## config.mk

```make
export PLATFORM = ihp-sg13g2
export DESIGN_NAME = lcd_hex_writer
export DESIGN_NICKNAME = d
export VERILOG_FILES = /design/src/rtl/lcd_hex_writer.sv
export SDC_FILE = /design/constraint.sdc
export NUM_CORES = 1
export LEC_CHECK = 0
export ABC_AREA = 1
export BUFFER_PORTS_ARGS = -buffer_cell sg13g2_buf_4
export CAP_MARGIN = 20
export CORE_ASPECT_RATIO = 1.2
export CORE_MARGIN = 22
export CORE_UTILIZATION = 64
export DETAILED_ROUTE_END_ITERATION = 10
export GPL_TIMING_DRIVEN = 1
export PLACE_DENSITY = 0.88
export SLEW_MARGIN = 20
export SYNTH_ARGS = -nofsm -noshare
export SYNTH_HDL_FRONTEND = slang
export SYNTH_SLANG_ARGS = --single-unit
```

## constraint.sdc

```tcl
create_clock -name CLOCK_50 -period 5.06 [get_ports CLOCK_50]
set_input_delay 0.506 -clock CLOCK_50 [delete_from_list [all_inputs] [get_ports CLOCK_50]]
set_output_delay 0.506 -clock CLOCK_50 [all_outputs]
set_load 0.02 [all_outputs]
```

## src/rtl/lcd_hex_writer.sv

```systemverilog
// lcd_hex_writer: shows two 32-bit words as 8 uppercase hex characters each on
// a 16x2 HD44780 character LCD. Handles power-up delay, the init command
// sequence, the EN strobe and the inter-byte waits. Refresh requests that
// arrive while a transfer is in progress are merged into one follow-up refresh.
module lcd_hex_writer #(
   parameter int EN_PULSE_CYCLES     = 25,
   parameter int CMD_WAIT_CYCLES     = 2500,
   parameter int CLEAR_WAIT_CYCLES   = 100000,
   parameter int POWERUP_WAIT_CYCLES = 1000000
) (
   input  logic        CLOCK_50,
   input  logic        reset,
   input  logic [31:0] data_line1,
   input  logic [31:0] data_line2,
   input  logic        update,
   output logic        busy,
   output logic        LCD_RS,
   output logic        LCD_RW,
   output logic        LCD_EN,
   output logic [7:0]  LCD_DATA
);

   // The counter must hold the largest reload value without wrapping.
   localparam int MAX_AB  = (EN_PULSE_CYCLES > CMD_WAIT_CYCLES) ? EN_PULSE_CYCLES : CMD_WAIT_CYCLES;
   localparam int MAX_CD  = (CLEAR_WAIT_CYCLES > POWERUP_WAIT_CYCLES) ? CLEAR_WAIT_CYCLES : POWERUP_WAIT_CYCLES;
   localparam int MAX_CYC = (MAX_AB > MAX_CD) ? MAX_AB : MAX_CD;
   localparam int CNT_W   = $clog2(MAX_CYC + 1);

   // Reload values: each phase counts down to zero, so load N-1 for N cycles.
   localparam logic [CNT_W-1:0] EN_LOAD    = CNT_W'(EN_PULSE_CYCLES - 1);
   localparam logic [CNT_W-1:0] CMD_LOAD   = CNT_W'(CMD_WAIT_CYCLES - 1);
   localparam logic [CNT_W-1:0] CLEAR_LOAD = CNT_W'(CLEAR_WAIT_CYCLES - 1);
   localparam logic [CNT_W-1:0] PU_LOAD    = CNT_W'(POWERUP_WAIT_CYCLES - 1);

   // Index of the final byte in each sequence.
   localparam logic [4:0] INIT_LAST    = 5'd3;
   localparam logic [4:0] REFRESH_LAST = 5'd17;

   typedef enum logic [1:0] {
      ST_POWERUP,
      ST_INIT,
      ST_IDLE,
      ST_REFRESH
   } state_t;

   // Sub-phases of one byte transfer.
   typedef enum logic [1:0] {
      PH_SETUP,
      PH_PULSE,
      PH_HOLD
   } phase_t;

   state_t           state_q, state_d;
   phase_t           phase_q, phase_d;
   logic [4:0]       idx_q, idx_d;
   logic [CNT_W-1:0] cnt_q, cnt_d;
   logic             pending_q, pending_d;
   logic [31:0]      snap1_q, snap1_d;
   logic [31:0]      snap2_q, snap2_d;
   logic             en_q, en_d;
   logic             rs_q, rs_d;
   logic [7:0]       data_q, data_d;
   logic             busy_q, busy_d;

   // Byte tables: {rs, byte} for each position of the init and refresh streams.
   logic [8:0]       init_tbl    [4];
   logic [8:0]       refresh_tbl [18];

   // Lookup of the byte that would be sent next.
   logic [4:0]       nxt_idx;
   logic             nxt_refresh;
   logic [8:0]       nxt_byte;

   logic             load_byte;
   logic             is_clear;
   logic [4:0]       last_idx;

   function automatic logic [7:0] hex_ascii(input logic [3:0] nib);
      hex_ascii = (nib < 4'd10) ? (8'h30 + {4'h0, nib}) : (8'h37 + {4'h0, nib});
   endfunction

   assign init_tbl[0] = {1'b0, 8'h38};   // 8-bit bus, 2 lines, 5x8 font
   assign init_tbl[1] = {1'b0, 8'h0C};   // display on, cursor off
   assign init_tbl[2] = {1'b0, 8'h01};   // clear display
   assign init_tbl[3] = {1'b0, 8'h06};   // entry mode: increment, no shift

   assign refresh_tbl[0] = {1'b0, 8'h80};  // DDRAM address: line 1, column 0
   assign refresh_tbl[9] = {1'b0, 8'hC0};  // DDRAM address: line 2, column 0

   // Characters come from the snapshot, most significant nibble first.
   for (genvar gi = 0; gi < 8; gi++) begin : g_chars
      assign refresh_tbl[1 + gi]  = {1'b1, hex_ascii(snap1_q[31 - 4*gi -: 4])};
      assign refresh_tbl[10 + gi] = {1'b1, hex_ascii(snap2_q[31 - 4*gi -: 4])};
   end

   // Pick the byte following the current one (or the first byte of a new stream).
   always_comb begin
      nxt_idx     = 5'd0;
      nxt_refresh = (state_q == ST_IDLE) || (state_q == ST_REFRESH);
      if ((state_q == ST_INIT) || (state_q == ST_REFRESH)) begin
         nxt_idx = idx_q + 5'd1;
      end
      if (nxt_refresh) begin
         nxt_byte = refresh_tbl[nxt_idx];
      end else begin
         nxt_byte = init_tbl[nxt_idx[1:0]];
      end
   end

   // The clear command needs the long wait; character data can never be 0x01.
   assign is_clear = !rs_q && (data_q == 8'h01);
   assign last_idx = (state_q == ST_INIT) ? INIT_LAST : REFRESH_LAST;

   // Next-state logic: sequence control, counters, snapshot and pending merge.
   always_comb begin
      state_d   = state_q;
      phase_d   = phase_q;
      idx_d     = idx_q;
      cnt_d     = cnt_q;
      pending_d = pending_q;
      snap1_d   = snap1_q;
      snap2_d   = snap2_q;
      load_byte = 1'b0;

      case (state_q)
         ST_POWERUP: begin
            if (cnt_q == '0) begin
               state_d   = ST_INIT;
               phase_d   = PH_SETUP;
               load_byte = 1'b1;
            end else begin
               cnt_d = cnt_q - 1'b1;
            end
         end

         ST_IDLE: begin
            if (update || pending_q) begin
               state_d   = ST_REFRESH;
               phase_d   = PH_SETUP;
               snap1_d   = data_line1;
               snap2_d   = data_line2;
               pending_d = 1'b0;
               load_byte = 1'b1;
            end
         end

         ST_INIT, ST_REFRESH: begin
            case (phase_q)
               PH_SETUP: begin
                  phase_d = PH_PULSE;
                  cnt_d   = EN_LOAD;
               end
               PH_PULSE: begin
                  if (cnt_q == '0) begin
                     phase_d = PH_HOLD;
                     cnt_d   = is_clear ? CLEAR_LOAD : CMD_LOAD;
                  end else begin
                     cnt_d = cnt_q - 1'b1;
                  end
               end
               PH_HOLD: begin
                  if (cnt_q == '0) begin
                     if (idx_q == last_idx) begin
                        state_d = ST_IDLE;
                     end else begin
                        phase_d   = PH_SETUP;
                        load_byte = 1'b1;
                     end
                  end else begin
                     cnt_d = cnt_q - 1'b1;
                  end
               end
               default: begin
                  phase_d = PH_SETUP;
               end
            endcase
         end

         default: begin
            state_d = ST_POWERUP;
            cnt_d   = PU_LOAD;
         end
      endcase

      // Requests while busy collapse into a single follow-up refresh.
      if (update && (state_q != ST_IDLE)) begin
         pending_d = 1'b1;
      end

      if (load_byte) begin
         idx_d = nxt_idx;
      end
   end

   // Output values for the next cycle; RS/DATA only change when a byte is loaded.
   always_comb begin
      rs_d   = rs_q;
      data_d = data_q;
      if (load_byte) begin
         rs_d   = nxt_byte[8];
         data_d = nxt_byte[7:0];
      end
      busy_d = (state_d != ST_IDLE);
      en_d   = (phase_d == PH_PULSE) && ((state_d == ST_INIT) || (state_d == ST_REFRESH));
   end

   // State and output registers; reset abandons any transfer and drops EN at once.
   always_ff @(posedge CLOCK_50 or posedge reset) begin
      if (reset) begin
         state_q   <= ST_POWERUP;
         phase_q   <= PH_SETUP;
         idx_q     <= 5'd0;
         cnt_q     <= PU_LOAD;
         pending_q <= 1'b0;
         snap1_q   <= 32'h0;
         snap2_q   <= 32'h0;
         en_q      <= 1'b0;
         rs_q      <= 1'b0;
         data_q    <= 8'h00;
         busy_q    <= 1'b1;
      end else begin
         state_q   <= state_d;
         phase_q   <= phase_d;
         idx_q     <= idx_d;
         cnt_q     <= cnt_d;
         pending_q <= pending_d;
         snap1_q   <= snap1_d;
         snap2_q   <= snap2_d;
         en_q      <= en_d;
         rs_q      <= rs_d;
         data_q    <= data_d;
         busy_q    <= busy_d;
      end
   end

   assign busy     = busy_q;
   assign LCD_EN   = en_q;
   assign LCD_RS   = rs_q;
   assign LCD_DATA = data_q;
   assign LCD_RW   = 1'b0;

endmodule

```

Word-level counts from Yosys, hierarchy flattened:

Index checks and enable logic that the tools add are counted.

* register bits: 105
* input port bits: 67
* output and inout port bits: 12
* logic and storage cells: 148

* add/subtract/negate cells: 34
* magnitude comparators: 18
* eq/ne operators: 13
* multiplexer cells: 52
* bitwise gates (word level): 2
* reductions and logical operators: 18

Operator list (number)
* adder 6 x 4 -> 7 bit, first input constant: 32
* 2-to-1 mux 7 bit: 16
* < comparator 4 bit, second input constant: 16
* case mux 20 bit (3 select lines): 1
* binary-select mux 9 bit (select 5 bit): 1
* 2-to-1 mux 9 bit: 5
* 2-to-1 mux 20 bit: 2
* case mux 20 bit (2 select lines): 1
* zero test 20 bit: 1
* 2-to-1 mux 2 bit: 10
* subtractor 20 x 1 -> 20 bit, second input constant: 1
* binary-select mux 9 bit (select 2 bit): 1
* case mux 2 bit (3 select lines): 3
* 2-to-1 mux 17 bit: 1
* 2-to-1 mux 5 bit: 2
* equality test 2 x 1 -> 1 bit, second input constant: 4
* equality test 2 bit, second input constant: 4
* equality test 8 x 1 -> 1 bit, second input constant: 1
* 2-to-1 mux 1 bit: 8
* >= comparator 6 bit, second input constant: 1
* NOT 5 -> 6 bit: 1
* AND reduction 2 bit: 3
* nonzero test 2 bit: 3
* adder 5 x 1 -> 5 bit, second input constant: 1
* other kinds (11): 18

Depth between registers and ports, before layout:

Gate-level depths: netlist of the first run.

* depth in word-level cells: 10
* mapped depth: 16
* mapped depth without buffers: 14

Worst setup path before layout of the first run:

OpenSTA, ideal clock, no wires.

* kind: reg-to-reg
* from: register cnt_q[1]
* to: register data_q[3] (netlist: LCD_DATA[3])
* setup time: 117 ps
* arrival time: 1188 ps
* required time: 4943 ps
* setup slack: 3755 ps
* stages on the path, launching flop included: 13
* path buffers: 2
* clock period less this slack: 1305 ps
* path through: dfrbpq_1 -> nand2_2 -> nor3_2 -> nand3b_1 -> nor2_2 -> nand3_1 -> buf_4 -> nor2_2 -> nand3_1 -> nand2_2 -> buf_8 -> nand3_1 -> nand2_1

* word-level cells in the longest chain between the ends: 4
* elaborated cells between the ends (all ways): 5
* those cells by class: mux: 4; reduce/logical: 1

RTL lines
* from (decl): RTL line 56 `logic [CNT_W-1:0] cnt_q, cnt_d;`
* from (signal assigned): RTL line 225 `cnt_q <= cnt_d;`
* zero test 20 bit *: RTL line 127, 162
* 2-to-1 mux 1 bit: RTL line 162 `if (cnt_q == '0) begin`
* 2-to-1 mux 1 bit: RTL line 148 `case (phase_q)`
* case mux 1 bit (3 select lines) *: RTL line 125 `case (state_q)`
* to (signal assigned): RTL line 231 `data_q <= data_d;`
* to (decl): RTL line 62 `logic [7:0] data_q, data_d;`

Mark *: on every way between the ends. The rest lies on a longest branch, timed or not.
A chain may end at the register's enable or synchronous reset.

Worst setup path in the final report of the first run:

* from: register state_q[1]
* to: register snap1_q[22]

* word-level cells in the longest chain between the ends: 2

RTL lines
* from (decl): RTL line 53 `state_t state_q, state_d;`
* from (signal assigned): RTL line 222 `state_q <= state_d;`
* equality test 2 bit: RTL line 125
* AND reduction 2 bit (no source line)
* to (signal assigned): RTL line 227 `snap1_q <= snap1_d;`
* to (decl): RTL line 58 `logic [31:0] snap1_q, snap1_d;`

No other way between the ends.

==> flow_summary.ini, run 1 <==
[place]
placed_area_sq_mm = 0.0125
port_buffers = 77
hpwl_um = 18100
dp.cells = 931
gp_congestion = 0.518

[synth]
syn_area_sq_mm = 0.0113
synthSimpleGateAreaFrac_pct = 27.9
synth-compound-area-share_pct = 13.3
syn_inst = 830
yosys_warnings = 1
synth_top_area_cell = dfrbpq_1
ys_ff_latch = 104
synthFlopType = dfrbpq_1
ys_seq_area_share_pct = 45.2
muxShareOfSynthArea_pct = 2.58
ys_top_cells_by_area = dfrbpq_1 45%, nand2_1 12%, o21ai_1 8.9%, nand3_1 5.2%, nor2_1 4.8%
synth_top_area_share_pct = 45.2
synth-xor-area-share_pct = 3.09
yosysUniqueCellTypes = 30
synth_comb_area_leader = simple AND/OR/NAND/NOR gates
synth.avg_cell_area_sq_um = 13.6
synth_fp_nets = 897

[critical_path]
cp-endpoint = snap1_q[22]$_DFFE_PP0P_
reg2reg_to = snap1_q[22]$_DFFE_PP0P_
worstPathRequired_ns = 5.23
cp-start-kind = flip-flop
critPathLaunch = state_q[1]$_DFF_PP0_
worstReg2RegStart = state_q[1]$_DFF_PP0_
ff2ff_path_depth = 13
critPathKind = reg -> reg
cp_slowest_cell = a21oi_1
critPathCaptureType = flip-flop
slowest_delay_ns = 0.26
worst_ep_arrival_time_ns = 2.41
path_depth = 13
critPathTopFamily = buffers and inverters
ff2ff_setup_slack_ns = 2.82
crit_chain = inv_1 -> nor2_1 -> inv_1 -> a21oi_1 -> buf_1 -> buf_1 -> buf_1 -> buf_1 -> buf_1 -> buf_1 -> buf_1 -> nand2_1 -> o21ai_1
cp.buffers_inverters = 9
crit_top_cell = buf_1
crit_fanout = 8

[timing]
rsz0062_at_grt = false
relSlewSlack_pct = 84.9
setup_viol = 0
finalHoldViolations = 0
tns_ns = 0
max_freq_ghz = 0.447
maxSlewViolCount = 0
finalCritPeriodShare_pct = 44.2
skew_ns = 0.0191
worstMarginPinSlew_ns = 0.379
drv_fanout = 1
period_needed_ns = 2.24

[floorplanning]
die_w_um = 165
taps = 0
die-area_sq_mm = 0.0313
initial_utilization_pct = 64.8
rows = 38
die_h_um = 189
ioPinCount = 79
core_area_sq_mm = 0.0174

[clock_network]
cts_max_level = 4
cts_root_buf = buf_8
numCtsBuffers = 17
cts_tree = built
clockBufferDepth = 2
clk_pin_slew_ns = 0.03
post_cts_resized = 0
cts_hold_buf = 0
postCtsSetupBuffers = 0
cts.sink_count = 104
clk_latency_ns = 0.30

[drt]
ant_nets = 0
drt-vias-per-instance = 6.40
wl_metal4_um = 1870
drt-initial-drc-count = 445
metal2Wirelength_um = 12100
metal3WireLength_um = 9040
totalWireLength_um = 23000
avgRoutedWirePerCell_um = 24.1
vias = 6118
dr.pass1.iters = 5
drcViolationCount = 0

[power_and_ir_drop]
peakVddDrop_uv = 2320
seq_power_share_pct = 57.8
swShare_pct = 15.7
p_int_mw = 1.64
p_switching_mw = 0.306
clock_power_share_pct = 37.1
fin_total_pwr_mw = 1.95
p_leak_nw = 345
cellPowerDensity_mw_per_mm2 = 147
pwr-share-comb_pct = 5.1

[cells_and_area]
register_area_sq_mm = 0.00509
diodes = 0
drive_gt1_share_pct = 11.9
multiInputGateArea_sq_mm = 0.00529
area_growth_pct = 17.6
fin_nets = 1017
postLayoutCellArea_sq_mm = 0.0133
stdcell_count = 956
fillers = 778
fin_util_pct = 76.3

[global_routing]
antenna_found_initial = 0
grt_pass1_vias = 5756
grt_max_degree = 17
grt_pass1_wl_um = 36500
grt-ovfl-total = 0
track_usage_pct = 10.0

[status]
status = complete, but fails checks
violations = max-fanout violations

[min_path]
worstHoldPathType = reg -> reg

[flow_run]
maxCapViolCount = 0
==> worst min-delay path, stage by stage (launching register included) <==
cell and delay [ns]:
dfrbpq_1 0.16, inv_1 0.04, nand2b_1 0.05
==> power by group through the flow <==
stage	clock network, mW	logic (mW)	registers [mW]
2_1_floorplan	0	0.0530	1.13
3_3_place_gp	0	0.0940	1.13
3_5_place_dp	0	0.0971	1.13
4_1_cts	0.729	0.0987	1.12
5_1_grt	0.759	0.108	1.12
6_report	0.722	0.0993	1.12
==> cells in the final DEF (no fill, tap or decap), types with 6 or more instances in the layout <==
| cell type | count |
|---|---|
| o21ai_1 | 111 |
| inv_2 | 7 |
| buf_1 | 57 |
| nor2_1 | 74 |
| nor3_1 | 20 |
| a21oi_1 | 47 |
| nor2_2 | 6 |
| mux2_1 | 16 |
| buf_4 | 77 |
| xnor2_1 | 22 |
| nand4_1 | 7 |
| nand3_1 | 65 |
| nand2b_1 | 14 |
| buf_16 | 16 |
| nand2_1 | 180 |
| inv_1 | 98 |
| nor2b_1 | 11 |
| dfrbpq_1 | 104 |
==> layout make-up <==
type	instances	area share, %
clock buffer	17	5.65
inverter	97	4.08
tie	1	0.0547
sequential	104	38.4
timing repair buffer	134	11.6
clock inverter	8	0.328
multi-input combinational	595	39.9
==> Yosys cell counts (4+ instances only) <==
cell / n
nand2_2: 5
nor2_2: 6
buf_4: 6
dfrbpq_1: 104
nor3_1: 20
o21ai_1: 111
nor2_1: 74
buf_1: 22
nand2b_1: 14
mux2_1: 16
a22oi_1: 4
inv_2: 7
nand2_1: 180
nor2b_1: 11
a21oi_1: 47
nand3b_1: 4
nand4_1: 7
nand3_1: 65
xnor2_1: 22
inv_1: 90
==> metal layers <==
| metal | vias up | global-route usage, % | share of wire (%) |
|---|---|---|---|
| Metal1 | 3020 | - | - |
| Metal5 | - | 0 | 0.069 |
| Metal3 | 339 | 14.0 | 39 |
| Metal4 | 4 | 0.460 | 8.1 |
| Metal2 | 2755 | 26.9 | 53 |
==> kinds of logic (layout without fill, tap and decap cells) <==
family | after synthesis | count (layout)
and+or+nand+nor | 391 | 391
other | 1 | 1
muxes | 16 | 16
xor gates and xnor gates | 24 | 24
AOI/OAI and AO/OA | 164 | 164
buffers and inverters | 130 | 256
DFF | 104 | 104
==> metrics by stage <==
step           setup slack [ns]  hold slack [ns]
6_report                   2.82            0.295
5_1_grt                    2.61            0.304
4_1_cts                    2.88            0.288
3_5_place_dp               2.77            0.281
3_3_place_gp               2.86            0.275
2_1_floorplan              2.56            0.256
==> state kept, by name, summed over array words and instances (netlist names) <==
name and count:
snap1_q 32, snap2_q 32, cnt_q 20, phase_q 2, idx_q 5, busy 1
LCD_EN 1, LCD_DATA 7, LCD_RS 1, pending_q 1, state_q 2
==> worst min path at each step <==
stage / from / end / slack, ns / depth (start not counted)
floorplan: phase_q[1]$_DFF_PP0_ / LCD_EN$_DFF_PP0_ / 0.26 / 1
global placement: phase_q[1]$_DFF_PP0_ / LCD_EN$_DFF_PP0_ / 0.27 / 1
detailed placement: phase_q[1]$_DFF_PP0_ / LCD_EN$_DFF_PP0_ / 0.28 / 1
CTS: phase_q[1]$_DFF_PP0_ / LCD_EN$_DFF_PP0_ / 0.29 / 1
global route: phase_q[1]$_DFF_PP0_ / LCD_EN$_DFF_PP0_ / 0.30 / 1
finish: cnt_q[19]$_DFFE_PP1P_ / cnt_q[19]$_DFFE_PP1P_ / 0.29 / 2
(Power assumes the default switching activity.)
==> inputs of run 2 (changes only) <==
--- a/config.mk
+++ b/config.mk
@@ -10,10 +10,10 @@
 export CAP_MARGIN = 20
 export CORE_ASPECT_RATIO = 1.2
 export CORE_MARGIN = 22
-export CORE_UTILIZATION = 64
+export CORE_UTILIZATION = 59
 export DETAILED_ROUTE_END_ITERATION = 10
 export GPL_TIMING_DRIVEN = 1
-export PLACE_DENSITY = 0.88
+export PLACE_DENSITY = 0.82
 export SLEW_MARGIN = 20
 export SYNTH_ARGS = -nofsm -noshare
 export SYNTH_HDL_FRONTEND = slang
==> constraint.sdc (replaced) <==
create_clock -name CLOCK_50 -period 2.3 [get_ports CLOCK_50]
set_input_delay 0.23 -clock CLOCK_50 [delete_from_list [all_inputs] [get_ports CLOCK_50]]
set_output_delay 0.23 -clock CLOCK_50 [all_outputs]
set_load 0.02 [all_outputs]
==> run 2 against run 1 <==
  * The flow still finishes with violations (max-fanout violations)
  * Fmax increased by 16%
  * Register-to-register slack got worse by 2.4 ns
  * Count of clock-buffer cells in the layout unchanged
  * First-iteration DRC count decreased by 4.9%
  * Clock power increased by 120%
  * Final cell count increased by 0.10%
  * Sequential share of layout area about the same
  * Combinational power increased by 120%
  * Routed wire length decreased by 1.9%
  * Worst hold slack got worse by 0.21 ns
  * Power increased by 120%
==> flow_summary.ini, run 2 (same netlist as run 1, synthesis figures left out) <==
[status]
status = complete, but fails checks
violations = max-fanout violations

[timing]
skew_ns = 0.0183
finalCritPeriodShare_pct = 83.7
drv_fanout = 1
setup_viol = 0
worstMarginPinSlew_ns = 0.382
period_needed_ns = 1.93
maxSlewViolCount = 0
holdWs_ns = 0.0875
relSlewSlack_pct = 84.8
finalHoldViolations = 0
tns_ns = 0
rsz0062_at_grt = false
max_freq_ghz = 0.519

[critical_path]
critPathKind = reg -> reg
crit_chain = inv_2 -> nor2_1 -> nand2_1 -> buf_1 -> nor3_1 -> nor2_1 -> nand2_1 -> nand2_1 -> a21oi_1 -> nand2_1 -> nand2_1 -> nand3_1 -> nand2_1
path_depth = 13
worstReg2RegStart = state_q[0]$_DFF_PP0_
ff2ff_path_depth = 13
crit_fanout = 8
crit_top_cell = nand2_1
cp.buffers_inverters = 2
worst_ep_arrival_time_ns = 2.11
cp_slowest_cell = nor2_1
critPathLaunch = state_q[0]$_DFF_PP0_
critPathCaptureType = flip-flop
cp-endpoint = LCD_DATA[1]$_DFFE_PP0P_
worstPathRequired_ns = 2.49
reg2reg_to = LCD_DATA[1]$_DFFE_PP0P_
ff2ff_setup_slack_ns = 0.37
critPathTopFamily = simple AND/OR/NAND/NOR gates
cp-start-kind = flip-flop
slowest_delay_ns = 0.31

[power_and_ir_drop]
cellPowerDensity_mw_per_mm2 = 321
p_leak_nw = 419
pwr-share-comb_pct = 5.1
seq_power_share_pct = 58.0
fin_total_pwr_mw = 4.26
clock_power_share_pct = 37.0
p_switching_mw = 0.659
p_int_mw = 3.61
peakVddDrop_uv = 17900
swShare_pct = 15.4

[clock_network]
post_cts_resized = 0
numCtsBuffers = 17
clk_pin_slew_ns = 0.03
cts_max_level = 4
clockBufferDepth = 2
cts_tree = built
cts.sink_count = 104
cts_hold_buf = 0
clk_latency_ns = 0.31
postCtsSetupBuffers = 0
cts_root_buf = buf_8

[place]
dp.cells = 932
port_buffers = 77
gp_congestion = 0.536
hpwl_um = 18000

[drt]
totalWireLength_um = 22600
drt-initial-drc-count = 423
avgRoutedWirePerCell_um = 23.6
dr.pass1.iters = 5
vias = 5943
ant_nets = 0
drt-vias-per-instance = 6.21
drcViolationCount = 0

[cells_and_area]
diodes = 0
fin_util_pct = 71.6
fillers = 861
final_common_cell = nand2_1
reg.largest.list = snap1_q x32, snap2_q x32, cnt_q x20
fin_nets = 1018
stdcell_count = 957
area_growth_pct = 17.7
drive_gt1_share_pct = 12.1
mostFrequentLayoutCells = 180 x nand2_1, 111 x o21ai_1, 104 x dfrbpq_1

[floorplanning]
core_area_sq_mm = 0.0185
rows = 39
die-area_sq_mm = 0.0332
die_w_um = 170
initial_utilization_pct = 60.8
die_h_um = 195
taps = 0
ioPinCount = 79

[flow_run]
maxCapViolCount = 0

[global_routing]
grt_pass1_vias = 5845
track_usage_pct = 9.29
grt_max_degree = 17
antenna_found_initial = 0
grt_pass1_wl_um = 36300
grt-ovfl-total = 0

[min_path]
worstHoldPathType = in -> reg
==> run 2: final cells by class <==
class / instances / area, sq um / area share [%]
clock inverter: 8 / 43.5 / 0.328
inverter: 97 / 541 / 4.08
timing repair buffer: 135 / 1540 / 11.6
tie: 1 / 7.26 / 0.0547
multi-input combinational: 595 / 5290 / 39.9
clock buffer: 17 / 749 / 5.65
sequential: 104 / 5090 / 38.4
==> run 2: worst reg2reg max path, stage by stage (launching register included) <==
cell and delay, ns:
dfrbpq_1 0.28, inv_2 0.06, nor2_1 0.31, nand2_1 0.25, buf_1 0.21, nor3_1 0.16, nor2_1 0.06, nand2_1 0.04
nand2_1 0.06, a21oi_1 0.07, nand2_1 0.10, nand2_1 0.05, nand3_1 0.10, nand2_1 0.05
==> run 2: how the worst min path moves through the flow <==
stage	startpoint	endpoint	slack, ns	cells after the start
finish	data_line2[5]	snap2_q[5]$_DFFE_PP0P_	0.09	3
global route	data_line2[5]	snap2_q[5]$_DFFE_PP0P_	0.04	3
CTS	data_line1[8]	snap1_q[8]$_DFFE_PP0P_	0.07	3
detailed placement	phase_q[1]$_DFF_PP0_	LCD_EN$_DFF_PP0_	0.28	1
global placement	phase_q[1]$_DFF_PP0_	LCD_EN$_DFF_PP0_	0.28	1
floorplan	phase_q[1]$_DFF_PP0_	LCD_EN$_DFF_PP0_	0.26	1
==> run 2: power by group through the flow <==
stage                     clock (mW)  sequential, mW  combinational, mW
final                           1.58            2.47              0.216
after global routing            1.66            2.47              0.237
after CTS                       1.59            2.47              0.216
after detailed placement           0            2.49              0.213
after global placement             0            2.49              0.207
after floorplan                    0            2.49              0.117
==> run 2: routing by layer <==
| metal | track usage, % | vias to the layer above | share of wire [%] | wire, um |
|---|---|---|---|---|
| Metal5 | 0 | - | 0 | 0 |
| Metal4 | 0.253 | 2 | 5.5 | 1250 |
| Metal3 | 13.4 | 216 | 41 | 9200 |
| Metal2 | 24.7 | 2695 | 54 | 12200 |
| Metal1 | - | 3030 | - | - |
==> run 2: through the flow <==
| stage | setup slack, ns | instance area, sq um |
|---|---|---|
| floorplan | 0.0737 | 11300 |
| global placement | 0.551 | 12500 |
| detailed placement | 0.455 | 12500 |
| CTS | 0.421 | 13300 |
| global route | 0.210 | 13300 |
| finish | 0.375 | 13300 |
==> inputs of run 3 (changes only) <==
==> constraint.sdc (replaced) <==
create_clock -name CLOCK_50 -period 1.8 [get_ports CLOCK_50]
set_input_delay 0.18 -clock CLOCK_50 [delete_from_list [all_inputs] [get_ports CLOCK_50]]
set_output_delay 0.18 -clock CLOCK_50 [all_outputs]
set_load 0.02 [all_outputs]
==> run 3 against run 2 <==
  * The run still ends with max-fanout violations unresolved
  * Sequential power grew 28%
  * Final cell count rose by 1.8%
  * Fmax rose by 16%
  * Worst setup slack got worse by 0.23 ns
  * Power is 28% higher
  * Utilization increased by 0.99 points
  * Critical path type unchanged
==> flow_summary.ini, run 3 (same netlist as run 1, synthesis figures left out) <==
[status]
status = complete, but fails checks
violations = max-fanout violations

[power_and_ir_drop]
fin_total_pwr_mw = 5.45
p_switching_mw = 0.839
seq_power_share_pct = 57.9
cellPowerDensity_mw_per_mm2 = 405
clock_power_share_pct = 36.9
pwr-share-comb_pct = 5.2
peakVddDrop_uv = 12700
p_leak_nw = 411
swShare_pct = 15.4
p_int_mw = 4.61

[critical_path]
critPathCaptureType = flip-flop
crit_fanout = 8
worstReg2RegStart = idx_q[0]$_DFFE_PP0P_
cp-start-kind = flip-flop
critPathKind = reg -> reg
critPathLaunch = idx_q[0]$_DFFE_PP0P_
worst_ep_arrival_time_ns = 1.84
worstPathRequired_ns = 1.99

[timing]
setup_viol = 0
skew_ns = 0.0105
finalHoldViolations = 0
period_needed_ns = 1.66
relSlewSlack_pct = 90.2
maxSlewViolCount = 0
worstMarginPinSlew_ns = 0.245
tns_ns = 0
finalCritPeriodShare_pct = 92.0
drv_fanout = 1
max_freq_ghz = 0.604
finalWorstSetupSlack_ns = 0.144

[global_routing]
track_usage_pct = 9.37
grt_pass1_wl_um = 36400
grt_max_degree = 17
grt_pass1_vias = 5839
grt-ovfl-total = 0
antenna_found_initial = 0

[place]
gp_congestion = 0.535
dp.cells = 942
port_buffers = 77
hpwl_um = 18200
placed_area_sq_mm = 0.0126
post-place-ws_ns = 0.0430

[floorplanning]
die_w_um = 170
die-area_sq_mm = 0.0332
initial_utilization_pct = 60.8
die_h_um = 195
ioPinCount = 79
rows = 39
core_area_sq_mm = 0.0185
taps = 0

[drt]
drt-initial-drc-count = 354
avgRoutedWirePerCell_um = 23.5
drt-vias-per-instance = 6.23
drcViolationCount = 0
vias = 6072
ant_nets = 0
dr.pass1.iters = 4
totalWireLength_um = 22900

[cells_and_area]
final_common_cell = nand2_1
fillers = 850
mostFrequentLayoutCells = 180 x nand2_1, 111 x o21ai_1, 104 x dfrbpq_1
reg.largest.list = snap1_q x32, snap2_q x32, cnt_q x20
diodes = 0
area_growth_pct = 19.4
fin_nets = 1035
drive_gt1_share_pct = 12.6
postLayoutCellArea_sq_mm = 0.0135
stdcell_count = 974

[clock_network]
cts.sink_count = 104
cts_tree = built
cts_root_buf = buf_8
numCtsBuffers = 17
clk_pin_slew_ns = 0.03
cts_max_level = 4
clockBufferDepth = 2
clk_latency_ns = 0.30

[min_path]
min_from = data_line2[28]
worstHoldPathType = in -> reg

[flow_run]
maxCapViolCount = 0
-- run 3: changes by cell type in the layout (fill, tap and decap cells not counted), sizes merged --
| cell | delta |
|---|---|
| buf | +13 |
| dlygate4sd3 | +4 |
-- run 3: what timing repair did --
action | 4_1_cts | 5_1_grt
setup endpoints to repair | 0 | 25
setup buffers | 0 | 3
hold buffers | 0 | 4
endpoints found under the hold margin | 0 | 4
resized for setup | 0 | 2
-- run 3: worst paths after layout --
check,end,depth (start not counted),slack (ns)
max in group asynchronous,snap1_q[15]$_DFFE_PP0P_,5,1.03
min in group asynchronous,snap2_q[13]$_DFFE_PP0P_,3,0.29
hold / removal,snap2_q[28]$_DFFE_PP0P_,3,0.04
setup / recovery,LCD_DATA[1]$_DFFE_PP0P_,13,0.14
hold reg to reg,LCD_EN$_DFF_PP0_,1,0.29
setup reg to reg,LCD_DATA[1]$_DFFE_PP0P_,13,0.14
-- run 3: per-layer routing --
layer | routed length [um] | vias to the layer above | track usage (%)
Metal1 | - | 3061 | -
Metal2 | 12100 | 2748 | 25.4
Metal3 | 9090 | 263 | 13.1
Metal4 | 1750 | 0 | 0.307
Metal5 | 0 | - | 0
-- run 3: critical path: stages (launching register included) --
cell	delay, ns
dfrbpq_1	0.27
nand3_1	0.18
nand2_1	0.07
nand3_1	0.19
inv_2	0.14
buf_1	0.18
nor2_1	0.07
nand2_1	0.05
nand2_1	0.05
a21oi_1	0.07
nand2_1	0.09
nand2_1	0.05
nand3_1	0.08
nand2_1	0.04
-- run 3: power by group through the flow --
stage / Combinational [mW] / Clock, mW / Sequential [mW]
6_report: 0.284 / 2.01 / 3.16
5_1_grt: 0.313 / 2.13 / 3.16
4_1_cts: 0.280 / 2.04 / 3.16
3_5_place_dp: 0.276 / 0 / 3.18
3_3_place_gp: 0.267 / 0 / 3.18
2_1_floorplan: 0.149 / 0 / 3.17
-- run 3: layout make-up --
type | count | area (sq um) | share of cell area [%]
multi-input cells | 595 | 5290 | 39.3
repair buffers | 152 | 1720 | 12.8
clock inverters | 8 | 43.5 | 0.324
inverters | 97 | 544 | 4.05
flip-flops and latches | 104 | 5090 | 37.9
tie cells | 1 | 7.26 | 0.0540
clock buffers | 17 | 749 | 5.57
-- run 3: through the flow --
step                      hold WS (ns)  util, %
after CTS                       0.0242     72.0
after global routing           0.00144     72.5
after detailed placement         0.281     67.7
final                           0.0393     72.5
after floorplan                  0.256        -
after global placement           0.277     67.7
